### src/rtl/ones_cnt_dispatcher.sv
// Buffers upstream words and issues them one at a time to the ones counter via start/data_out; a word leaves on start&&rdy.
// Head word is presented the cycle after it lands in an empty FIFO; in_ready drops only on full, flush or reset.
module ones_cnt_dispatcher #(
    parameter int DATA_W  = 8,
    parameter int DEPTH   = 4,
    parameter int HOLDOFF = 0,
    parameter int CNT_W   = 16
) (
    input  logic                   clk,
    input  logic                   rst,
    input  logic                   in_valid,
    input  logic [DATA_W-1:0]      in_data,
    output logic                   in_ready,
    input  logic                   flush,
    output logic                   start,
    output logic [DATA_W-1:0]      data_out,
    input  logic                   rdy,
    output logic [$clog2(DEPTH):0] level,
    output logic [CNT_W-1:0]       issued_cnt,
    output logic                   busy
);
    localparam int AW = $clog2(DEPTH);
    localparam int LW = AW + 1;

    typedef enum logic [1:0] {
        S_IDLE  = 2'd0,
        S_ISSUE = 2'd1,
        S_GAP   = 2'd2
    } state_t;

    state_t            r_state;
    logic [3:0]        r_gap;
    logic [AW:0]       r_wr_ptr;
    logic [AW:0]       r_rd_ptr;
    logic [DATA_W-1:0] r_mem [DEPTH];
    logic [CNT_W-1:0]  r_issued;

    logic        w_full;
    logic        w_empty;
    logic        w_push;
    logic        w_pop;
    logic        w_more;
    logic [AW:0] w_level;
    logic [AW:0] w_level_nxt;

    // Same index with differing wrap bit means the tail has lapped the head.
    assign w_full  = (r_wr_ptr[AW] != r_rd_ptr[AW]) && (r_wr_ptr[AW-1:0] == r_rd_ptr[AW-1:0]);
    assign w_empty = (r_wr_ptr == r_rd_ptr);
    assign w_level = r_wr_ptr - r_rd_ptr;

    assign in_ready    = !w_full && !flush && !rst;
    assign w_push      = in_valid && in_ready;
    assign start       = (r_state == S_ISSUE) && !flush;
    assign w_pop       = start && rdy;
    assign data_out    = start ? r_mem[r_rd_ptr[AW-1:0]] : '0;
    assign w_level_nxt = w_level + LW'(w_push) - LW'(w_pop);
    assign w_more      = (w_level_nxt != '0);

    assign level      = w_level;
    assign issued_cnt = r_issued;
    assign busy       = (r_state != S_IDLE) || !w_empty;

    always_ff @(posedge clk) begin
        if (w_push) begin
            r_mem[r_wr_ptr[AW-1:0]] <= in_data;
        end
    end

    always_ff @(posedge clk or posedge rst) begin
        if (rst) begin
            r_state  <= S_IDLE;
            r_gap    <= 4'd0;
            r_wr_ptr <= '0;
            r_rd_ptr <= '0;
            r_issued <= '0;
        end else if (flush) begin
            r_state  <= S_IDLE;
            r_gap    <= 4'd0;
            r_wr_ptr <= '0;
            r_rd_ptr <= '0;
        end else begin
            if (w_push) begin
                r_wr_ptr <= r_wr_ptr + LW'(1);
            end
            if (w_pop) begin
                r_rd_ptr <= r_rd_ptr + LW'(1);
                r_issued <= r_issued + CNT_W'(1);
            end
            case (r_state)
                S_IDLE: begin
                    if (w_more) begin
                        r_state <= S_ISSUE;
                    end
                end
                S_ISSUE: begin
                    if (w_pop) begin
                        if (HOLDOFF > 0) begin
                            r_state <= S_GAP;
                            r_gap   <= 4'(HOLDOFF);
                        end else if (!w_more) begin
                            r_state <= S_IDLE;
                        end
                    end
                end
                S_GAP: begin
                    r_gap <= r_gap - 4'd1;
                    if (r_gap <= 4'd1) begin
                        r_state <= w_more ? S_ISSUE : S_IDLE;
                    end
                end
                default: begin
                    r_state <= S_IDLE;
                end
            endcase
        end
    end
endmodule

### config.mk
export PLATFORM = ihp-sg13g2
export DESIGN_NAME = ones_cnt_dispatcher
export DESIGN_NICKNAME = d
export VERILOG_FILES = /design/src/rtl/ones_cnt_dispatcher.sv
export SDC_FILE = /design/constraint.sdc
export NUM_CORES = 1
export LEC_CHECK = 0
export ABC_AREA = 1
export BUFFER_PORTS_ARGS = -buffer_cell sg13g2_buf_2
export CORE_UTILIZATION = 61
export CTS_CLUSTER_DIAMETER = 200
export CTS_CLUSTER_SIZE = 5
export DETAILED_ROUTE_END_ITERATION = 8
export MAX_ROUTING_LAYER = Metal4
export PLACE_DENSITY = 0.83
export SLEW_MARGIN = 10
export SYNTH_ARGS = -nofsm -noshare
export SYNTH_HDL_FRONTEND = slang
export SYNTH_SLANG_ARGS = --single-unit
### constraint.sdc
create_clock -name clk -period 3.6 [get_ports clk]
set_clock_uncertainty 0.2 [all_clocks]
set_input_delay 0.36 -clock clk [delete_from_list [all_inputs] [get_ports clk]]
set_output_delay 0.36 -clock clk [all_outputs]
set_load 0.05 [all_outputs]
# Word-level counts from Yosys, hierarchy flattened
# Memory sizes are Yosys's and may differ from the RTL's.
# Index checks and enable logic that the tools add are counted.
# classes
muxes	16
n_addsub	7
reduce_logical	19
order_cmp	1
bitwise	1
eq_ne	9
# op_table
op	n
16-bit by 1-bit adder with 16-bit output, second input constant	1
3-bit 2-to-1 mux	4
3-bit inequality test, second input constant	4
2-bit 2-to-1 mux	5
4-bit 2-to-1 mux	2
8-bit 2-to-1 mux	1
2-bit nonzero test	4
3-bit by 1-bit adder with 3-bit output, second input constant	2
1-bit logical AND	6
2-bit one-hot mux with 3 select lines	1
4-bit by 1-bit less-or-equal comparator with 1-bit output, second input constant	1
1-bit zero test	4
4-bit AND reduction	1
4-bit by 1-bit subtractor with 4-bit output, second input constant	1
3-bit by 1-bit adder with 3-bit output	1
3-bit equality test	1
1-bit 2-to-1 mux	3
3-bit nonzero test	1
3-bit by 1-bit subtractor with 3-bit output	1
3-bit subtractor	1
2-bit by 1-bit equality test with 1-bit output, second input constant	1
2-bit equality test	1
2-bit equality test, second input constant	1
2-bit zero test	1
4 further kinds	4
# word_totals
ff_bits	28
n_memories	1
mem_bits_rw	32
word_cells	59
output_inout_bits	30
# memory_table
memory	words	word_bits	read_ports	rd_clocked_by_memory_dff	wr	line	text
r_mem	4	8	1	0	1	35	logic [DATA_W-1:0] r_mem [DEPTH];

# Logic depth before layout (Yosys ltp)
# Gate-level depths: netlist of the first run.
# depth
ltp_word	13
mapped_depth	13
mapped_depth_nobuf	11

# Least setup slack after synthesis of the first run
# No wires, ideal clock.
# synth_path
kind	input to register
from	input rst
to	memory r_mem[0][0]
n_path_buf	2
slack_ns	1.430
cell_stages	9
t_arrival_ns	1.842
setup_time_ns	0.128
path_cell_list	inv_1 nand2_1 nor2_1 nand2_2 inv_1 nand3_1 buf_1 buf_2 o21ai_1
# synth_between
elab_chain_cells	5
# synth_rtl
element	line	text
start: declaration	10	input logic rst,
1-bit zero test (no source line)	--	
1-bit logical AND	51	assign in_ready = !w_full && !flush && !rst;
net in_ready	13	output logic in_ready,
1-bit logical AND	52	assign w_push = in_valid && in_ready;
1-bit 2-to-1 mux	64	if (w_push) begin
1-bit 2-to-1 mux (not written as such)	65	r_mem[r_wr_ptr[AW-1:0]] <= in_data;
end: declaration	35	
# The timed path passes the listed nets, and every way through them passes these cells.

# Worst setup path after layout of the first run
# layout_path
from	register r_rd_ptr[0]
to	output data_out[1]
# layout_between
elab_chain_cells	2
# layout_rtl
element	line	text
start: declaration	34	logic [AW:0] r_rd_ptr;
start signal: assignment	86	r_rd_ptr <= r_rd_ptr + LW'(1);
memory 4 x 8 bit	--	
8-bit 2-to-1 mux	55	assign data_out = start ? r_mem[r_rd_ptr[AW-1:0]] : '0;
end: declaration	16	output logic [DATA_W-1:0] data_out,
# Every way passes these cells.

==> metrics.yaml, run 1 <==
final_layout:
  number_of_nets_in_the_final_layout: 410
  layoutNonFillerInstCount: 396
  utilization: 0.7302
  final-seq-area_mm2: 0.002694
  multiInputGateArea_mm2: 0.001796
  antenna_cells: 0
  post_route_cells_drive_above_1_share: 0.1515
  syn_to_final_growth_pct: 16.87
  n_fill_cell: 377
cts:
  post_cts.repair.setup_buffers: 0
  ctsRootBufferMaster: "sg13g2_buf_4"
  cts.sink_count: 55
  ctsHoldBuffers: 0
  clock_tree.buffer_depth: 2
  cts_buffers: 9
  cts_max_level: 3
  clk-insertion-delay-late_ns: 0.23
  count_of_cells_resized_by_post_cts_repair: 0
  clock_tree_from_tritoncts: "done"
  worst_setup_hold_path_clk_slew_ns: 0.05
logic_synthesis:
  synth.ff_latch_count: 55
  synth-simple-area-share: 0.1997
  yosys.cell_count.top_type: "sg13g2_dfrbpq_1"
  post_synth_inst_count: 303
  synth_area_leaders: "sg13g2_dfrbpq_1, sg13g2_a21oi_1, sg13g2_o21ai_1"
  synthXorXnorAreaFrac: 0.04236
  share_of_the_synthesized_area_in_compound_gates_ao_oa_aoi_oai: 0.1324
  synth_top_area_frac: 0.5616
  post_syn_area_mm2: 0.004797
  synth.distinct_cells: 21
  muxShareOfSynthArea: 0
  ys.warnings.count: 1
  synthesis.area_per_instance_um2: 15.83
  synth_seq_area_share: 0.5616
  yosys-top-cells-count: "sg13g2_dfrbpq_1, sg13g2_a21oi_1, sg13g2_nand2_1"
  synth_area_leader_cell: "sg13g2_dfrbpq_1"
  combinational_family_with_the_most_area_after_synthesis: "simple AND/OR/NAND/NOR gates"
  ys_dominant_reg_cell: "sg13g2_dfrbpq_1"
power:
  total_power_mw: 1.400
  ir_worst_vdd_mv: 1.932
  power_per_cell_area_mw_per_mm2: 249.8
  p_leak_nw: 152.7
outcome:
  status: "finished, final reports clean"
timing:
  max_freq_mhz: 536.1
  drv_slew: 0
  max-slew-margin-rel: 0.9063
  min_period_ns: 1.865
  setup_total_negative_slack_ns: 0
  finalSetupViolations: 0
  worst-slew-pin-transition_ns: 0.2349
  timing.final.crit_share: 0.5181
  unrepaired_setup_endpoints_after_global_routing: "false"
  drv_fanout: 0
  timing.final.hold_violations: 0
  setup_slack_ns: 1.735
global_route:
  grt_antenna_before_repair: 0
  grt_pass1_vias: 2233
  grt_usage: 0.1022
  grt_first_pass_wirelength_um: 12850
  grt_overflow_total: 0
  grt_max_degree: 9
hold_path:
  kind_of_path_behind_the_tightest_hold_check: "reg2reg"
  hold_path_startpoint: "r_mem[2][3]$_DFFE_PP_"
placement:
  place_inst: 386
  dp_hpwl_um: 6204
  gpl.final_weighted_congestion: 0.5850
  number_of_input_and_output_port_buffers_inserted: 42
  dp_worst_setup_slack_ns: 1.793
setup_path:
  worstSetupEndpointType: "primary output"
  startpoint_type: "register"
  critPathTopFamily: "buffers and inverters"
  worst_path_largest_cell_delay_ns: 0.26
  master_of_the_slowest_instance_on_the_critical_path: "sg13g2_dfrbpq_1"
  cp.required_ns: 3.04
  r2r_start: "r_rd_ptr[0]$_DFFE_PP0P_"
  path_class: "reg2out"
  crit_buf_inv: 4
  worst_setup_path_startpoint: "r_rd_ptr[0]$_DFFE_PP0P_"
  crit_chain: "inv_2, buf_1, buf_1, a21oi_1, o21ai_1, a21oi_1, buf_2"
  timing.critical_path.fanout_max: 8
  critical_path_arrival_ns: 1.31
floorplan:
  die_height_um: 123.7
  dieArea_mm2: 0.01530
  coreArea_mm2: 0.007679
  tapCellCount: 0
  ios: 43
  chipWidth_um: 123.7
  rows: 23
  initial_utilization: 0.6248
drt:
  via_count: 2134
  antenna_violating_nets_post_route: 0
  remaining_drc_errors: 0
  drt-vias-per-instance: 5.389
  drt_iter0_markers: 111
  dr.pass1.iters: 4
  routed_wl_um: 8013
  wl_per_cell_um: 20.23
run:
  drv_cap: 0
## layout make-up
class / count / share of cell area
sequential: 55 / 0.4806
clock buffer: 9 / 0.02330
inverter: 38 / 0.03948
multi-input combinational: 199 / 0.3204
tie: 32 / 0.04142
clock inverter: 1 / 0.0009709
timing repair buffer: 62 / 0.09385
## routing by layer
layer | vias to the layer above | wire [um] | share of wire | track usage
Metal1 | 1175 | - | - | -
Metal2 | 940 | 4538 | 0.57 | 0.1867
Metal3 | 19 | 3402 | 0.42 | 0.1155
Metal4 | 0 | 71 | 0.0089 | 0
Metal5 | - | 0 | 0 | -
## where the power goes
part           switching, mW  internal (mW)
sequential            0.0311          0.915
combinational          0.159         0.0799
clock                  0.122         0.0930
## cells in the final DEF, fill, tap and decap left out, drive strengths merged
master	n
nor2b	6
xor2	3
tiehi	32
dfrbpq	55
buf	71
nand2	40
o21ai	33
a21oi	37
xnor2	11
nand3	15
nor3	9
inv	39
nor2	27
nand2b	16
nand4	2
## cells by family after synthesis
logic type	after synthesis
other	1
AND/OR/NAND/NOR	115
flip-flops	55
buffers and inverters	48
XOR/XNOR	14
AO/OA/AOI/OAI	70
## metrics by stage
step,hold WS [ns],cell area (um2)
after floorplan,0.06568,5022
after global placement,0.07435,5470
after detailed placement,0.07939,5470
after CTS,0.09422,5607
after global routing,0.1078,5607
final,0.09319,5607
## state kept, by name, summed over array words and instances, names as in the netlist
signal      count
issued_cnt     16
r_mem          32
r_rd_ptr        3
r_state         1
r_wr_ptr        3
## final timing paths
check                                        endpoint  slack, ns  depth (start not counted)
max                                       data_out[1]       1.73                          7
min                             r_mem[2][3]$_DFFE_PP_       0.09                          2
max reg2reg                     r_mem[1][2]$_DFFE_PP_       1.78                         12
min reg2reg                     r_mem[2][3]$_DFFE_PP_       0.09                          2
max in group asynchronous   issued_cnt[0]$_DFFE_PP0P_       2.46                          4
min in group asynchronous  issued_cnt[13]$_DFFE_PP0P_       0.20                          2
## worst min-delay path, delay by kind of cell, from the launching register on
family | cells | cell delay (ns)
compound gates | 1 | 0.04
flops | 1 | 0.19
simple gates | 1 | 0.04
(Power assumes the default switching activity.)
==> inputs of run 2 (changes only) <==
--- a/config.mk
+++ b/config.mk
@@ -7,12 +7,12 @@
 export LEC_CHECK = 0
 export ABC_AREA = 1
 export BUFFER_PORTS_ARGS = -buffer_cell sg13g2_buf_2
-export CORE_UTILIZATION = 61
+export CORE_UTILIZATION = 56
 export CTS_CLUSTER_DIAMETER = 200
 export CTS_CLUSTER_SIZE = 5
 export DETAILED_ROUTE_END_ITERATION = 8
 export MAX_ROUTING_LAYER = Metal4
-export PLACE_DENSITY = 0.83
+export PLACE_DENSITY = 0.77
 export SLEW_MARGIN = 10
 export SYNTH_ARGS = -nofsm -noshare
 export SYNTH_HDL_FRONTEND = slang
==> constraint.sdc (replaced) <==
create_clock -name clk -period 1.9 [get_ports clk]
set_clock_uncertainty 0.2 [all_clocks]
set_input_delay 0.19 -clock clk [delete_from_list [all_inputs] [get_ports clk]]
set_output_delay 0.19 -clock clk [all_outputs]
set_load 0.05 [all_outputs]
==> run 2 against run 1 <==
  * The run now ends with hold timing unresolved
  * Global-route usage decreased by 0.37 points
  * Highest routed layer unchanged
  * Non-clock buffer count increased by 10
  * Register-to-register slack got worse by 1.5 ns
  * Total power rose by 91%
  * Die area is 6.4% higher
  * Critical path depth is 4 higher
  * First-iteration DRC count increased by 0.90%
  * Sequential power rose by 89%
  * Sequential cell count unchanged
  * Wire length shrank 2.2%
==> metrics.yaml, run 2 (synthesis results as in run 1) <==
setup_path:
  timing.critical_path.fanout_max: 5  # -3
  worstSetupEndpointType: "register"
  critical_path_arrival_ns: 1.64  # +0.33 ns
  path_class: "in2reg"
  cp.required_ns: 1.82  # -1.22 ns
  startpoint_type: "input port"
cts:
  clock_tree.buffer_depth: 2  # unchanged
  worst_setup_hold_path_clk_slew_ns: 0.05  # about the same
  clock_tree_from_tritoncts: "done"
  clk-insertion-delay-late_ns: 0.24  # about the same
  cts_max_level: 3  # unchanged
  cts.sink_count: 55  # unchanged
  ctsRootBufferMaster: "sg13g2_buf_4"
  post_cts.repair.setup_buffers: 0  # unchanged
  cts_buffers: 9  # unchanged
global_route:
  grt_antenna_before_repair: 0  # unchanged
  grt_first_pass_wirelength_um: 12860  # about the same
  grt_overflow_total: 0  # unchanged
  grt_pass1_vias: 2211  # -0.99%
  grt_max_degree: 9  # unchanged
  grt_usage: 0.09853  # -0.003716
final_layout:
  stdcell_area_mm2: 0.005768  # +2.9%
  antenna_cells: 0  # unchanged
  syn_to_final_growth_pct: 20.23
  n_fill_cell: 425  # +13%
  number_of_nets_in_the_final_layout: 420  # +2.4%
  post_route_cells_drive_above_1_share: 0.1552  # +0.003657
  most_used_cells_in_the_layout_excluding_fill_and_tap_cells: "sg13g2_dfrbpq_1, sg13g2_buf_2, sg13g2_inv_1, sg13g2_nand2_1, sg13g2_a21oi_1"
  layout.cells.most_common: "sg13g2_dfrbpq_1"
  number_of_flip_flops_in_the_largest_register: 32  # unchanged
timing:
  setup_total_negative_slack_ns: 0  # unchanged
  drv_slew: 0  # unchanged
  setup_slack_ns: 0.1771  # -1.558 ns
  unrepaired_setup_endpoints_after_global_routing: "false"
  min_period_ns: 1.723
  timing.final.crit_share: 0.9068
  drv_fanout: 0  # unchanged
  finalSetupViolations: 0  # unchanged
  max_freq_mhz: 580.4
  worst-slew-pin-transition_ns: 0.2346  # -0.0003366 ns
  finalHoldWorstSlack_ns: -0.001897  # -0.09508 ns
  max-slew-margin-rel: 0.9064  # about the same
  timing.final.hold_violations: 1  # +1
placement:
  number_of_input_and_output_port_buffers_inserted: 42  # unchanged
  dp_worst_setup_slack_ns: 0.2591  # -1.533 ns
  dpl_cell_area_mm2: 0.005481  # +0.20%
  gpl.final_weighted_congestion: 0.5958  # +1.8%
  dp_hpwl_um: 6132  # -1.2%
floorplan:
  ios: 43  # unchanged
  die_height_um: 127.6  # +3.1%
  rows: 24  # +4.3%
  tapCellCount: 0  # unchanged
  dieArea_mm2: 0.01627  # +6.4%
  chipWidth_um: 127.6  # +3.1%
  coreArea_mm2: 0.008361  # +8.9%
  initial_utilization: 0.5738  # -0.05098
drt:
  drt-vias-per-instance: 5.310  # -1.5%
  antenna_violating_nets_post_route: 0  # unchanged
  via_count: 2156  # +1.0%
  remaining_drc_errors: 0  # unchanged
  routed_wl_um: 7840  # -2.2%
  dr.pass1.iters: 4  # unchanged
  drt_iter0_markers: 112  # +0.90%
  wl_per_cell_um: 19.31  # -4.6%
hold_path:
  kind_of_path_behind_the_tightest_hold_check: "in2reg"
power:
  power_per_cell_area_mw_per_mm2: 462.6  # +85%
  ir_worst_vdd_mv: 2.505  # +30%
  total_power_mw: 2.669  # +91%
  p_leak_nw: 188.7  # +24%
outcome:
  status: "finished with violations"
  violations_in_the_final_reports: "hold timing"
run:
  drv_cap: 0  # unchanged
==> run 2: what timing repair did <==
action | in CTS | in global routing
hold buffers | 9 | 0
resized for setup | 0 | 2
endpoints found under the hold margin | 29 | 0
endpoints found under the setup margin | 0 | 3
==> run 2: final timing paths <==
| path | slack, ns | startpoint | cells after the start | end |
|---|---|---|---|---|
| setup / recovery | 0.18 | flush | 11 | issued_cnt[15]$_DFFE_PP0P_ |
| hold / removal | -0.002 | in_data[7] | 3 | r_mem[3][7]$_DFFE_PP_ |
| setup reg to reg | 0.29 | r_rd_ptr[0]$_DFFE_PP0P_ | 11 | r_mem[1][1]$_DFFE_PP_ |
| hold reg to reg | 0.09 | r_mem[0][3]$_DFFE_PP_ | 2 | r_mem[0][3]$_DFFE_PP_ |
| max in group asynchronous | 0.76 | rst | 5 | issued_cnt[4]$_DFFE_PP0P_ |
| min in group asynchronous | 0.15 | rst | 3 | issued_cnt[13]$_DFFE_PP0P_ |
==> run 2: metrics by stage <==
step / util / hold WS [ns] / instances
finish: 0.6899 / -0.001897 / 406
global route: 0.6899 / 0.003267 / 406
CTS: 0.6895 / 0.0004591 / 406
detailed placement: 0.6556 / 0.07829 / 387
global placement: 0.6556 / 0.07495 / 387
floorplan: - / 0.04872 / 334
==> run 2: metal layers <==
layer / wire length, um / part of all wire / vias to the layer above / global-route usage
Metal2: 4289 / 0.55 / 942 / 0.1764
Metal4: 55 / 0.0070 / 0 / 0
Metal3: 3495 / 0.45 / 16 / 0.1142
Metal1: - / - / 1198 / -
Metal5: 0 / 0 / - / -
==> run 2: critical path, cell delays in order <==
cell	delay [ns]
sg13g2_dlygate4sd3_1	0.36
sg13g2_buf_2	0.13
sg13g2_inv_8	0.04
sg13g2_nand2_2	0.06
sg13g2_nor2_2	0.06
sg13g2_nand3_1	0.19
sg13g2_nor3_2	0.21
sg13g2_nand3_1	0.20
sg13g2_nor3_2	0.10
sg13g2_nor2b_1	0.05
sg13g2_nor2_1	0.05
==> run 2: cell type report <==
class | count | area (um2) | area share
tie | 32 | 232.2 | 0.04026
clock buffer | 9 | 130.6 | 0.02265
clock inverter | 1 | 5.443 | 0.0009437
sequential | 55 | 2696 | 0.4674
multi-input combinational | 199 | 1800 | 0.3120
timing repair buffer | 72 | 682.2 | 0.1183
inverter | 38 | 221.4 | 0.03838
==> run 2: power breakdown <==
| group | switching [mW] | internal (mW) | total (mW) |
|---|---|---|---|
| clock | 0.236 | 0.176 | 0.413 |
| sequential | 0.0597 | 1.73 | 1.79 |
| combinational | 0.299 | 0.162 | 0.462 |
==> inputs of run 3 (changes only) <==
--- a/config.mk
+++ b/config.mk
@@ -5,14 +5,13 @@
 export SDC_FILE = /design/constraint.sdc
 export NUM_CORES = 1
 export LEC_CHECK = 0
-export ABC_AREA = 1
 export BUFFER_PORTS_ARGS = -buffer_cell sg13g2_buf_2
 export CORE_UTILIZATION = 56
 export CTS_CLUSTER_DIAMETER = 200
 export CTS_CLUSTER_SIZE = 5
 export DETAILED_ROUTE_END_ITERATION = 8
 export MAX_ROUTING_LAYER = Metal4
-export PLACE_DENSITY = 0.77
+export PLACE_DENSITY = 0.81
 export SLEW_MARGIN = 10
 export SYNTH_ARGS = -nofsm -noshare
 export SYNTH_HDL_FRONTEND = slang
==> run 3 against run 2 <==
  * The run now ends clean
  * Sequential share of layout area grew 0.35 points
  * Sequential power is essentially flat
  * Clock power is essentially flat
  * Final area shrank 0.82%
  * Die area grew 0.31%
  * Combinational power shrank 11%
  * Hold slack gained 0.028 ns
  * Critical endpoint is now data_out[1]
  * Highest routed layer unchanged
==> metrics.yaml, run 3 <==
drt:
  remaining_drc_errors: 0  # unchanged
  dr.pass1.iters: 4  # unchanged
  drt-vias-per-instance: 5.832  # +9.8%
  wl_per_cell_um: 25.29  # +31%
  via_count: 1808  # -16%
  antenna_violating_nets_post_route: 0  # unchanged
  routed_wl_um: 7841  # about the same
  drt_iter0_markers: 79  # -29%
floorplan:
  rows: 24  # unchanged
  coreArea_mm2: 0.008361  # unchanged
  tapCellCount: 0  # unchanged
  chipWidth_um: 127.8  # +0.15%
  initial_utilization: 0.5762  # +0.002387
  dieArea_mm2: 0.01632  # +0.31%
  die_height_um: 127.8  # +0.15%
  ios: 43  # unchanged
setup_path:
  timing.critical_path.fanout_max: 7  # +2
  path_class: "in2out"
  rr_worst_depth: 5  # -6
  cp.required_ns: 1.51  # -0.31 ns
  critPathTopFamily: "buffers and inverters"
  r2r_end: "r_mem[0][3]$_DFFE_PP_"
  timing.critical_path.to: "data_out[1]"
  critical_path_arrival_ns: 1.41  # -0.23 ns
  master_of_the_slowest_instance_on_the_critical_path: "sg13g2_dlygate4sd3_1"
  crit_chain: "dlygate4sd3_1, buf_2, nor2b_2, buf_1, buf_4, buf_1, and2_1, buf_2"
  worstSetupEndpointType: "primary output"
  startpoint_type: "input port"
  r2r_start: "r_wr_ptr[1]$_DFFE_PP0P_"
  cp.depth: 8  # -3
  crit_buf_inv: 6  # +3
  setup.reg_to_reg.worst_slack_ns: 0.24  # -0.05 ns
  worst_path_largest_cell_delay_ns: 0.37  # about the same
  worst_setup_path_startpoint: "flush"
cts:
  ctsRootBufferMaster: "sg13g2_buf_4"
  worst_setup_hold_path_clk_slew_ns: 0.05  # about the same
  clock_tree_from_tritoncts: "done"
  clk-insertion-delay-late_ns: 0.23  # about the same
  cts_max_level: 3  # unchanged
  post_cts.repair.setup_buffers: 0  # unchanged
  cts.sink_count: 55  # unchanged
  clock_tree.buffer_depth: 2  # unchanged
  cts_buffers: 9  # unchanged
final_layout:
  layoutNonFillerInstCount: 310  # -24%
  n_fill_cell: 390  # -8.2%
  syn_to_final_growth_pct: 18.76
  antenna_cells: 0  # unchanged
  post_route_cells_drive_above_1_share: 0.1839  # +0.02870
  layout.cells.most_common: "sg13g2_dfrbpq_1"
  utilization: 0.6842  # -0.005642
  stdcell_area_mm2: 0.005721  # -0.82%
  most_used_cells_in_the_layout_excluding_fill_and_tap_cells: "sg13g2_dfrbpq_1, sg13g2_buf_2, sg13g2_mux2_1, sg13g2_tiehi, sg13g2_xnor2_1"
  number_of_flip_flops_in_the_largest_register: 32  # unchanged
  number_of_nets_in_the_final_layout: 324  # -23%
power:
  power_per_cell_area_mw_per_mm2: 459.1  # -0.77%
  ir_worst_vdd_mv: 1.998  # -20%
  p_leak_nw: 196.3  # +4.0%
  total_power_mw: 2.626  # -1.6%
global_route:
  grt_usage: 0.09702  # -0.001508
  grt_antenna_before_repair: 0  # unchanged
  grt_pass1_vias: 1937  # -12%
  grt_overflow_total: 0  # unchanged
  grt_max_degree: 9  # unchanged
  grt_first_pass_wirelength_um: 12480  # -3.0%
timing:
  unrepaired_setup_endpoints_after_global_routing: "false"
  finalHoldWorstSlack_ns: 0.02629  # +0.02819 ns
  setup_slack_ns: 0.1012  # -0.07590 ns
  worst-slew-pin-transition_ns: 0.3204  # +0.08578 ns
  drv_slew: 0  # unchanged
  timing.final.hold_violations: 0  # -1
  max-slew-margin-rel: 0.8722  # -0.03421
  max_freq_mhz: 555.9  # -4.2%
  finalSetupViolations: 0  # unchanged
  drv_fanout: 0  # unchanged
  timing.final.crit_share: 0.9468  # +0.03995
  min_period_ns: 1.799  # +0.07590 ns
  setup_total_negative_slack_ns: 0  # unchanged
logic_synthesis:
  ys_dominant_reg_cell: "sg13g2_dfrbpq_1"
  synthesis.area_per_instance_um2: 22.62  # +43%
  post_synth_inst_count: 213  # -30%
  post_syn_area_mm2: 0.004817  # +0.42%
  synth_area_leader_cell: "sg13g2_dfrbpq_1"
  yosys-top-cells-count: "sg13g2_dfrbpq_1, sg13g2_mux2_1, sg13g2_xnor2_1"
  synth.ff_latch_count: 55  # unchanged
  synth_area_leaders: "sg13g2_dfrbpq_1, sg13g2_mux2_1, sg13g2_mux4_1"
  synth.distinct_cells: 30  # +43%
  ys.warnings.count: 1  # unchanged
  synth_top_area_frac: 0.5593  # -0.002327
  synth_seq_area_share: 0.5593  # -0.002327
  yosys.cell_count.top_type: "sg13g2_dfrbpq_1"
placement:
  dp_hpwl_um: 6035  # -1.6%
  place_inst: 291  # -25%
  dp_worst_setup_slack_ns: 0.2487  # -0.01042 ns
  number_of_input_and_output_port_buffers_inserted: 42  # unchanged
  gpl.final_weighted_congestion: 0.5667  # -4.9%
  dpl_cell_area_mm2: 0.005431  # -0.93%
outcome:
  status: "finished, final reports clean"
hold_path:
  kind_of_path_behind_the_tightest_hold_check: "in2reg"
run:
  drv_cap: 0  # unchanged
run 3: worst min path at each step:
stage / from / slack (ns) / to / cells after the start
2_1_floorplan: r_rd_ptr[2]$_DFFE_PP0P_ / 0.08 / r_rd_ptr[2]$_DFFE_PP0P_ / 1
3_3_place_gp: issued_cnt[15]$_DFFE_PP0P_ / 0.07 / issued_cnt[15]$_DFFE_PP0P_ / 1
3_5_place_dp: issued_cnt[15]$_DFFE_PP0P_ / 0.08 / issued_cnt[15]$_DFFE_PP0P_ / 1
4_1_cts: rdy / 0.01 / r_rd_ptr[2]$_DFFE_PP0P_ / 3
5_1_grt: rdy / 0.03 / r_rd_ptr[2]$_DFFE_PP0P_ / 3
6_report: rdy / 0.03 / r_rd_ptr[2]$_DFFE_PP0P_ / 3
run 3: kinds of logic after synthesis:
logic type	count (synthesis)	synth area share
other	1	0.001507
muxes	40	0.1838
buffers and inverters	17	0.02900
xor gates and xnor gates	25	0.07533
DFF	55	0.5593
and+or+nand+nor	67	0.1337
AOI/OAI and AO/OA	8	0.01733
run 3: routing by layer:
layer,vias up,wire (um),share of wire,global-route usage
Metal5,-,0,0,-
Metal4,0,223,0.028,0.001767
Metal3,42,3261,0.42,0.1021
Metal2,812,4357,0.56,0.1855
Metal1,954,-,-,-
run 3: power by group:
| group | switching, mW | internal, mW |
|---|---|---|
| clock network | 0.234 | 0.176 |
| logic | 0.218 | 0.193 |
| registers | 0.0631 | 1.74 |
run 3: worst register-to-register path, stage by stage, from the launching register on:
cell and delay [ns]:
sg13g2_dfrbpq_1 0.27, sg13g2_xnor2_1 0.19, sg13g2_and4_1 0.20, sg13g2_nor3_1 0.15, sg13g2_nand2b_1 0.32, sg13g2_mux2_1 0.21
run 3: timing repair:
| action | CTS | global route |
|---|---|---|
| gates resized for setup | 0 | 2 |
| endpoints found under the hold margin | 34 | 0 |
| setup endpoints to repair | 0 | 4 |
| hold buffers | 9 | 0 |
run 3: final cells by class:
cell class,count,area (um2),area share
Sequential cell,55,2694,0.4710
Multi-Input combinational cell,140,1976,0.3454
Timing Repair Buffer,66,644.1,0.1126
Tie cell,32,232.2,0.04060
Clock buffer,9,130.6,0.02284
Inverter,7,38.10,0.006660
Clock inverter,1,5.443,0.0009515
